## src/rtl/loader_pkg.sv

```systemverilog
// Shared definitions for the boot/program loader: command and FSM encodings,
// header field positions and default memory geometry.
package loader_pkg;

  typedef enum logic [1:0] {
    CMD_LOAD_IMEM = 2'b00,
    CMD_LOAD_DMEM = 2'b01,
    CMD_RUN       = 2'b10,
    CMD_HALT      = 2'b11
  } cmd_e;

  typedef enum logic [1:0] {
    ST_HDR     = 2'b00,
    ST_PAYLOAD = 2'b01,
    ST_WRITE   = 2'b10
  } state_e;

  localparam int unsigned HDR_CMD_LSB  = 30;
  localparam int unsigned HDR_BASE_LSB = 16;
  localparam int unsigned HDR_CNT_LSB  = 0;
  localparam int unsigned HDR_CNT_W    = 16;

  localparam int unsigned DEF_IMEM_DEPTH = 256;
  localparam int unsigned DEF_DMEM_DEPTH = 1024;
  localparam int unsigned DEF_ADDR_W     = 14;

  function automatic cmd_e hdr_cmd(input logic [31:0] w);
    return cmd_e'(w[HDR_CMD_LSB +: 2]);
  endfunction

  function automatic logic [HDR_CNT_W-1:0] hdr_count(input logic [31:0] w);
    return w[HDR_CNT_LSB +: HDR_CNT_W];
  endfunction

endpackage

```

## src/rtl/byte_assembler.sv

```systemverilog
// Little-endian byte-to-word packer. word_valid_o is combinational so the
// consumer can act on the same edge that accepts the fourth byte.
module byte_assembler
  import loader_pkg::*;
(
  input  logic        clk_i,
  input  logic        rst_i,
  input  logic [7:0]  byte_i,
  input  logic        byte_valid_i,
  input  logic        accept_en_i,
  output logic [31:0] word_o,
  output logic        word_valid_o
);

  logic [1:0]  cnt_q, cnt_d;
  logic [23:0] bytes_q, bytes_d;
  logic        accept;

  assign accept       = byte_valid_i && accept_en_i;
  assign word_o       = {byte_i, bytes_q};
  assign word_valid_o = accept && (cnt_q == 2'd3);

  always_comb begin
    cnt_d   = cnt_q;
    bytes_d = bytes_q;
    if (accept) begin
      cnt_d = cnt_q + 2'd1;
      case (cnt_q)
        2'd0:    bytes_d[7:0]   = byte_i;
        2'd1:    bytes_d[15:8]  = byte_i;
        2'd2:    bytes_d[23:16] = byte_i;
        default: bytes_d        = bytes_q;
      endcase
    end
  end

  always_ff @(posedge clk_i) begin
    if (rst_i) begin
      cnt_q   <= '0;
      bytes_q <= '0;
    end else begin
      cnt_q   <= cnt_d;
      bytes_q <= bytes_d;
    end
  end

endmodule

```

## src/rtl/program_loader.sv

```systemverilog
// Boot loader: parses header/payload words from a byte stream, writes them into
// instruction or data memory while the CPU is held in reset, then releases it.
module program_loader
  import loader_pkg::*;
#(
  parameter int unsigned IMEM_DEPTH = DEF_IMEM_DEPTH,
  parameter int unsigned DMEM_DEPTH = DEF_DMEM_DEPTH,
  parameter int unsigned ADDR_W     = DEF_ADDR_W
) (
  input  logic        clk_i,
  input  logic        rst_i,
  input  logic [7:0]  rx_data_i,
  input  logic        rx_valid_i,
  output logic        rx_ready_o,
  output logic        imem_we_o,
  output logic [7:0]  imem_addr_o,
  output logic        dmem_we_o,
  output logic [9:0]  dmem_addr_o,
  output logic [31:0] mem_wdata_o,
  output logic        cpu_run_o,
  output logic        start_o,
  output logic        err_o,
  output logic        busy_o
);

  localparam int unsigned SUM_W = ((ADDR_W > HDR_CNT_W) ? ADDR_W : HDR_CNT_W) + 1;

  state_e                state_q;
  logic                  rx_ready_q;
  logic                  imem_we_q, dmem_we_q;
  logic [7:0]            imem_addr_q;
  logic [9:0]            dmem_addr_q;
  logic [31:0]           wdata_q;
  logic                  cpu_run_q, start_q, err_q, busy_q;
  logic                  is_dmem_q, discard_q, last_q;
  logic [ADDR_W-1:0]     base_q;
  logic [HDR_CNT_W-1:0]  cnt_q, idx_q;

  logic [31:0]           word;
  logic                  word_valid;
  logic [SUM_W-1:0]      waddr;
  logic [HDR_CNT_W:0]    idx_next;
  logic                  in_bounds;

  byte_assembler u_asm (
    .clk_i        (clk_i),
    .rst_i        (rst_i),
    .byte_i       (rx_data_i),
    .byte_valid_i (rx_valid_i),
    .accept_en_i  (rx_ready_q),
    .word_o       (word),
    .word_valid_o (word_valid)
  );

  // Full-width address so the bounds check sees overflow before truncation.
  assign waddr     = SUM_W'(base_q) + SUM_W'(idx_q);
  assign idx_next  = {1'b0, idx_q} + 1'b1;
  assign in_bounds = is_dmem_q ? (waddr < SUM_W'(DMEM_DEPTH))
                               : (waddr < SUM_W'(IMEM_DEPTH));

  always_ff @(posedge clk_i) begin
    if (rst_i) begin
      state_q     <= ST_HDR;
      rx_ready_q  <= 1'b0;
      imem_we_q   <= 1'b0;
      dmem_we_q   <= 1'b0;
      imem_addr_q <= '0;
      dmem_addr_q <= '0;
      wdata_q     <= '0;
      cpu_run_q   <= 1'b0;
      start_q     <= 1'b0;
      err_q       <= 1'b0;
      busy_q      <= 1'b0;
      is_dmem_q   <= 1'b0;
      discard_q   <= 1'b0;
      last_q      <= 1'b0;
      base_q      <= '0;
      cnt_q       <= '0;
      idx_q       <= '0;
    end else begin
      imem_we_q <= 1'b0;
      dmem_we_q <= 1'b0;
      case (state_q)
        ST_HDR: begin
          rx_ready_q <= 1'b1;
          if (word_valid) begin
            case (hdr_cmd(word))
              CMD_LOAD_IMEM, CMD_LOAD_DMEM: begin
                if (hdr_count(word) != '0) begin
                  is_dmem_q <= (hdr_cmd(word) == CMD_LOAD_DMEM);
                  base_q    <= word[HDR_BASE_LSB +: ADDR_W];
                  cnt_q     <= hdr_count(word);
                  idx_q     <= '0;
                  // A load while the CPU runs is framed but never written.
                  discard_q <= cpu_run_q;
                  if (cpu_run_q) err_q <= 1'b1;
                  busy_q    <= 1'b1;
                  state_q   <= ST_PAYLOAD;
                end
              end
              CMD_RUN: begin
                cpu_run_q <= 1'b1;
                start_q   <= 1'b1;
              end
              default: begin
                cpu_run_q <= 1'b0;
                start_q   <= 1'b0;
              end
            endcase
          end
        end
        ST_PAYLOAD: begin
          if (word_valid) begin
            rx_ready_q <= 1'b0;
            state_q    <= ST_WRITE;
            if (!in_bounds) begin
              err_q <= 1'b1;
            end else if (!discard_q) begin
              wdata_q <= word;
              if (is_dmem_q) begin
                dmem_we_q   <= 1'b1;
                dmem_addr_q <= waddr[9:0];
              end else begin
                imem_we_q   <= 1'b1;
                imem_addr_q <= waddr[7:0];
              end
            end
            idx_q  <= idx_next[HDR_CNT_W-1:0];
            last_q <= (idx_next == {1'b0, cnt_q});
          end else begin
            rx_ready_q <= 1'b1;
          end
        end
        ST_WRITE: begin
          rx_ready_q <= 1'b1;
          if (last_q) begin
            state_q <= ST_HDR;
            busy_q  <= 1'b0;
          end else begin
            state_q <= ST_PAYLOAD;
          end
        end
        default: state_q <= ST_HDR;
      endcase
    end
  end

  assign rx_ready_o  = rx_ready_q;
  assign imem_we_o   = imem_we_q;
  assign imem_addr_o = imem_addr_q;
  assign dmem_we_o   = dmem_we_q;
  assign dmem_addr_o = dmem_addr_q;
  assign mem_wdata_o = wdata_q;
  assign cpu_run_o   = cpu_run_q;
  assign start_o     = start_q;
  assign err_o       = err_q;
  assign busy_o      = busy_q;

endmodule

```

## config.mk

```make
export PLATFORM = asap7
export DESIGN_NAME = program_loader
export DESIGN_NICKNAME = d
export VERILOG_FILES = /design/src/rtl/loader_pkg.sv /design/src/rtl/byte_assembler.sv /design/src/rtl/program_loader.sv
export SDC_FILE = /design/constraint.sdc
export NUM_CORES = 1
export LEC_CHECK = 0
export BUFFER_PORTS_ARGS = -buffer_cell BUFx2_ASAP7_75t_R
export CAP_MARGIN = 15
export CORE_MARGIN = 0.75
export CORE_UTILIZATION = 45
export CORNER = BC
export CTS_CLUSTER_DIAMETER = 20
export DETAILED_ROUTE_END_ITERATION = 10
export PLACE_DENSITY_LB_ADDON = 0.08
export SLEW_MARGIN = 20
export SYNTH_ARGS = -nofsm -noshare
export SYNTH_HDL_FRONTEND = slang
export SYNTH_SLANG_ARGS = --single-unit
```

## constraint.sdc

```tcl
# times in ps, capacitances in fF
create_clock -name clk_i -period 890 [get_ports clk_i]
set_clock_uncertainty 20 [all_clocks]
set_input_delay 133.5 -clock clk_i [delete_from_list [all_inputs] [get_ports clk_i]]
set_output_delay 133.5 -clock clk_i [all_outputs]
set_load 1 [all_outputs]
```

Yosys cells after proc, flatten, opt, wreduce, memory -nomap -nowiden:

Cells that the tools add are included.

* add/sub/neg operators: 3
* $lt $le $gt $ge: 2
* equality and inequality tests: 15
* multiplexer cells: 29
* bitwise operators: 6
* reductions and logical operators: 25

Operators with widths (count)
* two-way mux 16 bit: 4
* case mux 16 bit (2 select lines): 1
* AND reduction 5 bit: 4
* adder 14 x 16 -> 17 bit: 1
* adder 16 x 1 -> 17 bit, second input constant: 1
* == test 17 x 16 -> 1 bit: 1
* less-than comparator 17 x 11 -> 1 bit, second input constant: 1
* less-than comparator 17 x 9 -> 1 bit, second input constant: 1
* nonzero test 16 bit: 1
* two-way mux 1 bit: 15
* AND reduction 4 bit: 3
* == test 2 bit, second input constant: 4
* two-way mux 2 bit: 4
* inequality test 2 bit, second input constant: 4
* case mux 1 bit (2 select lines): 4
* AND reduction 2 bit: 4
* AND reduction 7 bit: 1
* == test 2 x 1 -> 1 bit, second input constant: 3
* logical NOT 2 bit: 3
* inequality test 2 x 1 -> 1 bit, second input constant: 3
* NOT 1 bit: 6
* case mux 2 bit (3 select lines): 1
* nonzero test 2 bit: 3
* OR reduction 5 bit: 1
* 4 further kinds: 6

* register bits after elaboration: 133
* input bits: 11
* output and inout bits: 57
* word-level logic and storage cells: 100

Longest topological paths before layout:

Gate-level depths: netlist of the first run.

* depth in word-level cells: 6
* depth in mapped cells: 12
* mapped depth without buffers: 10

Hierarchy:

Synthesis of the first run repeated with hierarchy kept, for this count alone.

* cell total of the unflattened synthesis: 829
* area, all modules: 109.058 µm²

By module, submodules not included
* program_loader: instances 1, cells an instance 703, area each 92.714 µm², seq. area each 31.201 µm²
* byte_assembler: instances 1, cells an instance 126, area each 16.344 µm², seq. area each 7.582 µm²

Least setup slack after synthesis of the first run:

OpenSTA, ideal clock, no wires.

* path kind: reg-to-reg
* start point: register idx_q[0]
* end point: register imem_addr_q[0], in the netlist imem_addr_o[0]
* library setup time: 10.1 ps
* arrival: 322.6 ps
* data required time: 859.9 ps
* setup slack: 537.3 ps
* cell stages (with the launch flop): 13
* path buffers: 2
* clock period less this slack: 352.7 ps
* path through: DFFHQNx1 > BUFx2 > NOR2x1 > FAx1 > MAJx2 > MAJx2 > OR3x2 > AND4x1 > OR4x1 > OR3x1 > BUFx2 > OR5x1 > OA211x2

* cells in the longest elaborated chain, start to end: 4
* elaborated cells between the ends (all ways): 5
* classes of those cells: add/sub: 1; order compare: 2; mux: 1; reduce/logical: 1

Ends and longest elaborated chain
* from (decl): line program_loader.sv:37 `logic [HDR_CNT_W-1:0] cnt_q, idx_q;`
* from (signal assigned): line program_loader.sv:128 `idx_q <= idx_next[HDR_CNT_W-1:0];`
* adder 14 x 16 -> 17 bit *: line program_loader.sv:56 `assign waddr = SUM_W'(base_q) + SUM_W'(idx_q);`
* less-than comparator 17 x 9 -> 1 bit or less-than comparator 17 x 11 -> 1 bit (tied branches): line program_loader.sv:59, program_loader.sv:58
* two-way mux 1 bit: line program_loader.sv:58 `assign in_bounds = is_dmem_q ? (waddr < SUM_W'(DMEM_DEPTH))`
* AND reduction 5 bit (no line)
* to (signal assigned): line program_loader.sv:125 `imem_addr_q <= waddr[7:0];`
* to (decl): line program_loader.sv:31 `logic [7:0] imem_addr_q;`

Every way passes the cells marked *; elsewhere a longest branch is shown, timed or not.
A chain may end at the register's enable or synchronous reset.

Worst setup path after layout of the first run:

* start point: register idx_q[1]
* end point: register wdata_q[7], in the netlist mem_wdata_o[7]

* cells in the longest elaborated chain, start to end: 4
* elaborated cells between the ends (all ways): 5
* classes of those cells: add/sub: 1; order compare: 2; mux: 1; reduce/logical: 1

Ends and longest elaborated chain
* adder 14 x 16 -> 17 bit *: line program_loader.sv:56
* less-than comparator 17 x 9 -> 1 bit or less-than comparator 17 x 11 -> 1 bit (tied branches): line program_loader.sv:59, program_loader.sv:58
* two-way mux 1 bit *: line program_loader.sv:58
* AND reduction 4 bit (no line) *
* to (signal assigned): line program_loader.sv:119 `wdata_q <= word;`
* to (decl): line program_loader.sv:33 `logic [31:0] wdata_q;`

Marked as above.

==> results of run 1 <==
==> flip-flops by register name, indices dropped and copies added (netlist names), 2 cells and up <==
name           count
idx_q             16
mem_wdata_o       32
cnt_q             16
imem_addr_o        8
base_q            14
u_asm.cnt_q        2
dmem_addr_o       10
state_q            2
u_asm.bytes_q     24
==> layer usage <==
| metal | vias up | global-route usage, % |
|---|---|---|
| M5 | 0 | 2.52 |
| M1 | 2912 | - |
| M6 | 0 | 0 |
| M7 | - | 0 |
| M3 | 360 | 19.4 |
| M2 | 4213 | 24.2 |
| M4 | 57 | 2.15 |
==> logic make-up after synthesis <==
logic type | Yosys count | synth area share, %
flops | 133 | 36.8
fa+ha+maj | 7 | 0.939
compound gates | 203 | 22.6
xor+xnor | 42 | 6.38
buf+inv | 180 | 9.73
simple gates | 267 | 23.6
==> stage by stage <==
step	worst slack (ps)	hold WS (ps)	util, %
final	442	16.8	49.6
after global routing	435	18.6	49.6
after CTS	454	17.5	49.6
after detailed placement	448	17.1	46.9
after global placement	454	16.4	46.9
after floorplan	537	15.3	-
==> synthesized netlist by cell type, types with 2 or more instances <==
library cell	count
INVx1	111
BUFx2	55
DFFHQNx1	133
AO32x1	2
OR3x1	31
NOR3x1	2
NOR2x1	15
AND4x1	12
AO211x2	3
OA22x2	2
BUFx3	9
XNOR2x2	23
OAI21x1	24
BUFx4f	4
OAI22x1	2
AOI211x1	5
OR5x1	16
AND5x1	2
NAND2x1	89
AO221x1	2
OR4x1	42
MAJx2	6
AO21x1	25
OR2x2	27
XOR2x2	19
OA211x2	103
AND2x2	16
AND3x1	13
OA21x2	15
AOI21x1	15
==> area by class of cell <==
type	instances	area, um2	area share [%]
multi-input combinational	519	56.5	49.3
sequential	133	38.8	33.9
timing repair buffer	68	4.97	4.34
inverter	111	4.87	4.25
clock buffer	22	4.78	4.18
tap	112	3.27	2.85
clock inverter	10	1.37	1.20
==> final timing paths <==
check	endpoint	slack [ps]	depth (start not counted)
setup / recovery	mem_wdata_o[7]	442	10
hold reg to reg	err_o	17	1
hold / removal	err_o	17	1
setup reg to reg	mem_wdata_o[7]	442	10
==> placed cells by master (no fill, tap or decap), types with 2 or more instances in the layout <==
master / n
AO32x1: 2
XOR2x2: 19
INVx6: 2
OA211x2: 103
BUFx2: 68
MAJx2: 6
NOR2x1: 15
OAI21x1: 24
INVx1: 110
OR3x1: 30
AO211x2: 3
NAND2x1: 89
DFFHQNx1: 133
AO21x1: 25
AND3x1: 13
XNOR2x2: 23
OR2x2: 27
INVx5: 2
OR4x1: 42
NOR3x1: 2
AOI21x1: 15
INVx3: 4
AOI211x1: 5
BUFx10: 16
OR5x1: 16
OAI22x1: 2
AND5x1: 2
OA21x2: 15
CKINVDCx5p33: 2
OR3x2: 2
AND4x1: 12
AND2x2: 16
BUFx12: 2
OA22x2: 2
BUFx24: 2
AO221x1: 2
==> power groups by stage <==
stage	registers [mW]	clock network [mW]	logic, mW
final	0.233	0.266	0.0313
after global routing	0.233	0.276	0.0328
after CTS	0.233	0.268	0.0313
after detailed placement	0.240	0	0.0312
after global placement	0.240	0	0.0311
after floorplan	0.238	0	0.0308
==> impl_metrics.toml, run 1 <==
[run_status]
outcome = "complete, no violations"

[yosys]
syn_nets = 844
synth_area_um2 = 106
ys_seq_area_share_pct = 36.8
yosysTopAreaCell = "DFFHQNx1"
ys.warnings.count = 1
ys.flop_type = "DFFHQNx1"
syn_inst = 832
yosysTopAreaCellShare_pct = 36.8
ys_types = 39
async_flop_share_pct = 0
ys_ff_latch = 133
synth_area_leaders = "DFFHQNx1 37%, OA211x2 11%, NAND2x1 7.4%, INVx1 4.6%, OR4x1 4.1%"
avgSynthCellArea_um2 = 0.127

[floorplan]
io_pins = 68
rows = 56
dieArea_um2 = 283
die_x_um = 16.8
core-area_um2 = 231
initial_core_util_pct = 45.7
die_h_um = 16.8

[global_routing]
track_usage_pct = 9.90
grt_pass1_vias = 6971
grt.overflow.total = 0
grt_max_degree = 99
grt_pass1_wl_um = 3560

[finish]
drive_gt1_share_pct = 37.0
nFillCells = 1220
stdcell_area_um2 = 115
final_cells = 975
fin_nets = 862
syn2layout_area_growth_pct = 8.54
antenna_cells = 0

[clock_tree]
clockRootBuffer = "BUFx4"
cts_sinks = 133
clk_pin_slew_ps = 13
cts_resized = 0
cts.path.max_buffers = 2
ctsHoldBuffers = 0
cts_buffers = 17
cts_setup_buffers = 0
htreeDepth = 4
cts_tree = "built"
clkLatencyLatePin_ps = 63

[power_and_ir_drop]
p_clk_share_pct = 50.1
vdd_drop_max_mv = 1.91
power_density_nw_per_um2 = 4630
p_sw_mw = 0.129
p_leak_nw = 76.3
p_int_mw = 0.402
seqPwrFrac_pct = 44.0
power_mw = 0.531
swShare_pct = 24.3
pwr-share-comb_pct = 5.9

[route]
m4_length_um = 125
route.m3.wl_um = 1100
wl_m2_um = 987
drcViolationCount = 0
post_drt_wl_per_cell_um = 2.32
routed_via_density = 7.74
drt_iter0_drc = 161
drt-pass1-iter-count = 4
highest_layer = "M5"
num_vias = 7542
routed_wl_um = 2260
final_antenna_net_count = 0

[timing]
hold_violations = 0
rsz0062_at_grt = "false"
relSlewSlack_pct = 24.3
fmax_mhz = 2230
timing.final.max_slew_violations = 0
tightestPinTransition_ps = 242
fin_crit_sh_pct = 50.4
period_needed_ps = 448
finalSetupViolations = 0
finalSetupTns_ps = 0

[setup_path]
startpoint = "idx_q[1]"
cp-end-kind = "register"
crit_path_cell_trace = "INVx1 > FAx1 > MAJx2 > MAJx2 > OR3x2 > AND4x1 > OR4x1 > OR3x1 > OR4x1 > OA211x2"
worstReg2RegStart = "idx_q[1]"
max_stage_delay_ps = 84
cpLargestDelayFamily = "simple AND/OR/NAND/NOR gates"
critical_path_class = "register to register"
cpMaxStageDelayCell = "OR3x1"
arrival_ps = 487
critical_path_required_ps = 929
crit_buf_inv = 1
path_max_fanout = 43
start_kind = "register"

[hold_path]
hold_path.class = "register to register"
min_from = "err_o"

[placed_design]
hpwl_um = 1610
dpl.cell_count = 943
port_buffers = 67
place_area_um2 = 108
gp_congestion = 0.570

[run]
maxCapViolCount = 0
Power figures use the tool's default switching activity.
==> run 2: changes to the inputs <==
ABC_AREA = 1   (was not set)
clock period = 380 ps   (was 890 ps; I/O delays follow)
==> impl_metrics.toml, run 2 <==
[run_status]
outcome = "complete, no violations"

[yosys]
ys_seq_area_share_pct = 36.4
yosysTopAreaCell = "DFFHQNx1"
ys.warnings.count = 1
syn_inst = 873
synth_area_um2 = 107
synthTopCellsByCount = "169 x INVx1, 156 x NOR2x1, 133 x DFFHQNx1, 89 x NAND2x1, 72 x OAI21x1"
ys.flop_type = "DFFHQNx1"
async_flop_share_pct = 0
yosysTopAreaCellShare_pct = 36.4
avgSynthCellArea_um2 = 0.122
ys_types = 34
synth_area_leaders = "DFFHQNx1 36%, NOR2x1 13%, OAI21x1 7.9%, NAND2x1 7.3%, OA211x2 7.0%"
ys_ff_latch = 133
synth.most_common_cell = "INVx1"
syn_nets = 885

[power_and_ir_drop]
p_int_mw = 0.917
p_clk_share_pct = 50.1
pwr-share-comb_pct = 4.3
p_sw_mw = 0.269
power_density_nw_per_um2 = 9980
seqPwrFrac_pct = 45.5
p_leak_nw = 79.4
power_mw = 1.19
swShare_pct = 22.7
vdd_drop_max_mv = 3.72

[global_routing]
grt.overflow.total = 0
grt_max_degree = 67
grt_pass1_wl_um = 3290
grt_pass1_vias = 6700
track_usage_pct = 9.07

[clock_tree]
cts.path.max_buffers = 2
ctsHoldBuffers = 11
clkLatencyLatePin_ps = 63
cts_sinks = 133
cts_buffers = 17
clockRootBuffer = "BUFx4"
cts_resized = 0
clk_pin_slew_ps = 11
cts_setup_buffers = 0
htreeDepth = 4
cts_tree = "built"

[floorplan]
die_x_um = 16.9
rows = 56
dieArea_um2 = 285
core-area_um2 = 232
initial_core_util_pct = 46.0
io_pins = 68
die_h_um = 16.9

[timing]
fin_crit_sh_pct = 88.9
finalSetupViolations = 0
tightestPinTransition_ps = 139
period_needed_ps = 338
hold_violations = 0
timing.final.max_slew_violations = 0
relSlewSlack_pct = 56.5
fmax_mhz = 2960
rsz0062_at_grt = "false"
finalSetupTns_ps = 0

[finish]
antenna_cells = 0
final_cell_mix = "168 x INVx1, 156 x NOR2x1, 133 x DFFHQNx1"
nFillCells = 1219
multiInputGateArea_um2 = 56.7
final_common_cell = "INVx1"
fin_nets = 954
final-seq-area_um2 = 38.8
drive_gt1_share_pct = 26.8
largest_register_ffs = 32
syn2layout_area_growth_pct = 11.5

[route]
drt_iter0_drc = 131
routed_via_density = 6.47
drt-pass1-iter-count = 4
drcViolationCount = 0
routed_wl_um = 2040
final_antenna_net_count = 0
post_drt_wl_per_cell_um = 1.92
num_vias = 6896

[setup_path]
crit_top_cell = "OAI21x1"
crit_path_cell_trace = "NOR2x2 > FAx1 > INVx1 > NAND2x1 > AOI21x1 > AOI21x1 > OAI21x1 > XOR2x2 > OAI21x1 > NAND2x2 > NOR2x2 > NAND2x2 > BUFx6f > OAI21x1 > NOR2x1"
rrSetupSlack_ps = 42
cp-end-kind = "register"
arrival_ps = 370
ff2ff_path_depth = 15
critical_path_class = "register to register"
start_kind = "register"
worstReg2RegStart = "base_q[0]"
max_stage_delay_ps = 49
critical_path_required_ps = 412
cpMaxStageDelayCell = "DFFHQNx1"
path_max_fanout = 13
rr_endpoint = "mem_wdata_o[20]"

[hold_path]
min_from = "rst_i"
min_delay_path_depth = 3
hold_path.class = "input port to register"
hold_end = "imem_we_o"

[placed_design]
gp_congestion = 0.564
port_buffers = 67
hpwl_um = 1620

[run]
maxCapViolCount = 0
## run 2: cell count changes after synthesis, sizes merged, moves of 16 or more
cell   before  now
NOR2       15  160
OA211     103   64
OR2        27    1
INV       111  170
OR3        32    1
OR4        42    6
OR5        16    0
OAI21      24   72
BUF        69   42
## run 2: final cells by class
class / instances / area share (%)
Tap cell: 112 / 2.75
Clock inverter: 8 / 0.613
Clock buffer: 23 / 3.99
Sequential cell: 133 / 32.6
Multi-Input combinational cell: 528 / 47.7
Inverter: 170 / 6.29
Timing Repair Buffer: 92 / 6.01
## run 2: cell families (layout without fill, tap and decap cells)
family / after synthesis / after routing / share of synthesized area, %
AND/OR/NAND/NOR: 300 / 300 / 26.7
buffers and inverters: 212 / 293 / 10.4
AO/OA/AOI/OAI: 179 / 179 / 19.2
flip-flops: 133 / 133 / 36.4
XOR/XNOR: 42 / 42 / 6.39
adder cells (fa/ha/maj): 7 / 7 / 0.930
## run 2: worst max-delay path by stage
| stage | start | to |
|---|---|---|
| 6_report | base_q[0] | mem_wdata_o[20] |
| 5_1_grt | base_q[0] | dmem_addr_o[2] |
| 4_1_cts | base_q[0] | dmem_addr_o[2] |
| 3_5_place_dp | base_q[0] | dmem_addr_o[4] |
| 3_3_place_gp | base_q[0] | dmem_addr_o[3] |
| 2_1_floorplan | idx_q[1] | mem_wdata_o[25] |
## run 2: layer usage
metal | wire length, um | part of all wire (%) | up-vias | track usage, %
M3 | 1050 | 52 | 260 | 19.3
M6 | 0 | 0 | 0 | 0
M7 | 0 | 0 | - | 0
M2 | 825 | 40 | 3732 | 20.1
M1 | - | - | 2854 | -
M5 | 43 | 2.1 | 0 | 2.14
M4 | 121 | 5.9 | 50 | 2.48
## run 2: metrics by stage
| stage | utilization, % | setup slack, ps | std cells | hold WS, ps | instance area, um2 |
|---|---|---|---|---|---|
| final | 51.3 | 42.3 | 1066 | 2.77 | 119 |
| after global routing | 51.3 | 27.5 | 1066 | 1.59 | 119 |
| after CTS | 51.3 | 43.8 | 1066 | 1.54 | 119 |
| after detailed placement | 48.6 | 40.9 | 1024 | 25.9 | 113 |
| after global placement | 48.6 | 46.8 | 1024 | 25.9 | 113 |
| after floorplan | - | 59.1 | 873 | 24.3 | 107 |
## run 2: power groups by stage
stage                     combinational [mW]  clock, mW  sequential, mW
after floorplan                       0.0415          0           0.555
after global placement                0.0490          0           0.556
after detailed placement              0.0491          0           0.556
after CTS                             0.0517      0.600           0.540
after global routing                  0.0541      0.618           0.539
final                                 0.0516      0.595           0.540
## run 2: worst max-delay path: cells and delay by family, from the launching register on
| kind | cells | cell delay, ps |
|---|---|---|
| buf+inv | 2 | 39 |
| compound gates | 5 | 62 |
| simple gates | 6 | 98 |
| xor+xnor | 1 | 29 |
| flops | 1 | 49 |
| fa+ha+maj | 1 | 18 |
==> run 3: changes to the inputs <==
CORE_UTILIZATION = 55   (was 45)
==> impl_metrics.toml, run 3 (synthesis gave the netlist of run 2 again) <==
[global_routing]
grt.overflow.total = 0
grt_pass1_vias = 6567
grt_pass1_wl_um = 3170
m3_usage_pct = 21.8
busiest_layer = "M2"
use_m2_pct = 22.5
grt_max_degree = 67
track_usage_pct = 10.3
m4_usage_pct = 2.37

[timing]
relSlewSlack_pct = 48.8
fin_crit_sh_pct = 90.2
period_needed_ps = 343
finalSetupViolations = 0
rsz0062_at_grt = "false"
timing.final.max_slew_violations = 0
hold_violations = 0
fmax_mhz = 2920
fin_ws_ps = 37.1
tightestPinTransition_ps = 164
finalSetupTns_ps = 0

[power_and_ir_drop]
power_mw = 1.33
vdd_drop_max_mv = 4.25
power_density_nw_per_um2 = 11100
p_leak_nw = 80.8

[floorplan]
die_x_um = 15.4
rows = 51
io_pins = 68
initial_core_util_pct = 55.8
die_h_um = 15.4
dieArea_um2 = 238
core-area_um2 = 191

[route]
routed_wl_um = 1970
drcViolationCount = 0
num_vias = 6958
post_drt_wl_per_cell_um = 1.87
wl_m2_um = 799
drt_iter0_drc = 152
m4_length_um = 101
routed_via_density = 6.60
final_antenna_net_count = 0
drt-pass1-iter-count = 4
route.m3.wl_um = 1010

[setup_path]
rr_endpoint = "mem_wdata_o[20]"
rrSetupSlack_ps = 37
start_kind = "register"
cpLargestDelayFamily = "simple AND/OR/NAND/NOR gates"
crit_buf_inv = 2
arrival_ps = 373
ff2ff_path_depth = 15
worstReg2RegStart = "base_q[0]"
crit_top_cell = "OAI21x1"
path_max_fanout = 17
critical_path_required_ps = 410
critical_path_class = "register to register"
max_stage_delay_ps = 50
cp-end-kind = "register"
cpMaxStageDelayCell = "DFFHQNx1"
crit_path_cell_trace = "NOR2x2 > FAx1 > INVx1 > NAND2x1 > AOI21x1 > AOI21x1 > OAI21x1 > XOR2x2 > OAI21x1 > NAND2x2 > NOR2x2 > NAND2x2 > BUFx6f > OAI21x1 > NOR2x1"

[finish]
syn2layout_area_growth_pct = 12.6
fin_nets = 951
final_common_cell = "INVx1"
largest_register_ffs = 32
stdcell_area_um2 = 120
drive_gt1_share_pct = 26.7
final_cell_mix = "168 x INVx1, 156 x NOR2x1, 133 x DFFHQNx1"
nFillCells = 1067
antenna_cells = 0
fin_util_pct = 62.9

[clock_tree]
clkLatencyLatePin_ps = 62
cts_resized = 0
clk_pin_slew_ps = 12
cts_buffers = 17
cts_sinks = 133
clockRootBuffer = "BUFx4"
cts.path.max_buffers = 2
cts_tree = "built"
htreeDepth = 4

[run]
maxCapViolCount = 0

[hold_path]
min_delay_path_depth = 3
hold_path.class = "input port to register"
hold_end = "last_q"
min_from = "rst_i"

[placed_design]
hpwl_um = 1550
place_area_um2 = 112
gp_congestion = 0.554
preCtsSetupSlack_ps = 42.0
port_buffers = 67

[run_status]
outcome = "complete, no violations"
[run 3: cell count changes in the layout (fill, tap and decap cells not counted), sizes merged]
cell	previous run	this run
CKINVDC	0	1
INV	178	175
[run 3: routing by layer]
metal | part of all wire (%) | vias up
M7 | 0 | -
M6 | 0 | 0
M5 | 2.7 | 0
M4 | 5.1 | 61
M3 | 51 | 269
M2 | 41 | 3777
M1 | - | 2851
[run 3: area by class of cell]
type                    instances  area [um2]  area share, %
repair buffers                 89        6.90           5.74
inverters                     170        7.48           6.23
clock buffers                  26        6.37           5.30
clock inverters                 6       0.860          0.716
well taps                     102        2.97           2.48
multi-input cells             528        56.7           47.2
flip-flops and latches        133        38.8           32.3
[run 3: report_power, final]
group / leakage [nW] / total, mW / internal (mW) / switching (mW)
sequential: 21.9 / 0.540 / 0.535 / 0.00461
clock: 6.79 / 0.738 / 0.495 / 0.244
combinational: 52.1 / 0.0517 / 0.0189 / 0.0328
total: 80.8 / 1.33 / 1.05 / 0.281
[run 3: worst max path at each step]
stage	startpoint	endpoint	slack, ps	cells past startpoint
after floorplan	idx_q[1]	mem_wdata_o[25]	59	15
after global placement	base_q[0]	mem_wdata_o[21]	48	15
after detailed placement	base_q[0]	mem_wdata_o[17]	42	15
after CTS	base_q[0]	mem_wdata_o[20]	42	15
after global routing	base_q[0]	mem_wdata_o[21]	26	15
final	base_q[0]	mem_wdata_o[20]	37	15
[run 3: worst reg2reg max path, stage by stage (launching register included)]
cell	delay (ps)
DFFHQNx1	50
NOR2x2	14
FAx1	18
INVx1	14
NAND2x1	14
AOI21x1	11
AOI21x1	17
OAI21x1	13
XOR2x2	29
OAI21x1	11
NAND2x2	18
NOR2x2	20
NAND2x2	25
BUFx6f	25
OAI21x1	23
NOR2x1	12
[run 3: per-stage QoR]
step	hold WS, ps	cells
final	2.64	1054
after global routing	1.28	1054
after CTS	1.25	1054
after detailed placement	26.1	1012
after global placement	26.0	1012
after floorplan	24.3	873
[run 3: what timing repair did]
action,CTS,global route
hold buffers,10,0
setup buffers,0,0
hold endpoints to repair,20,0
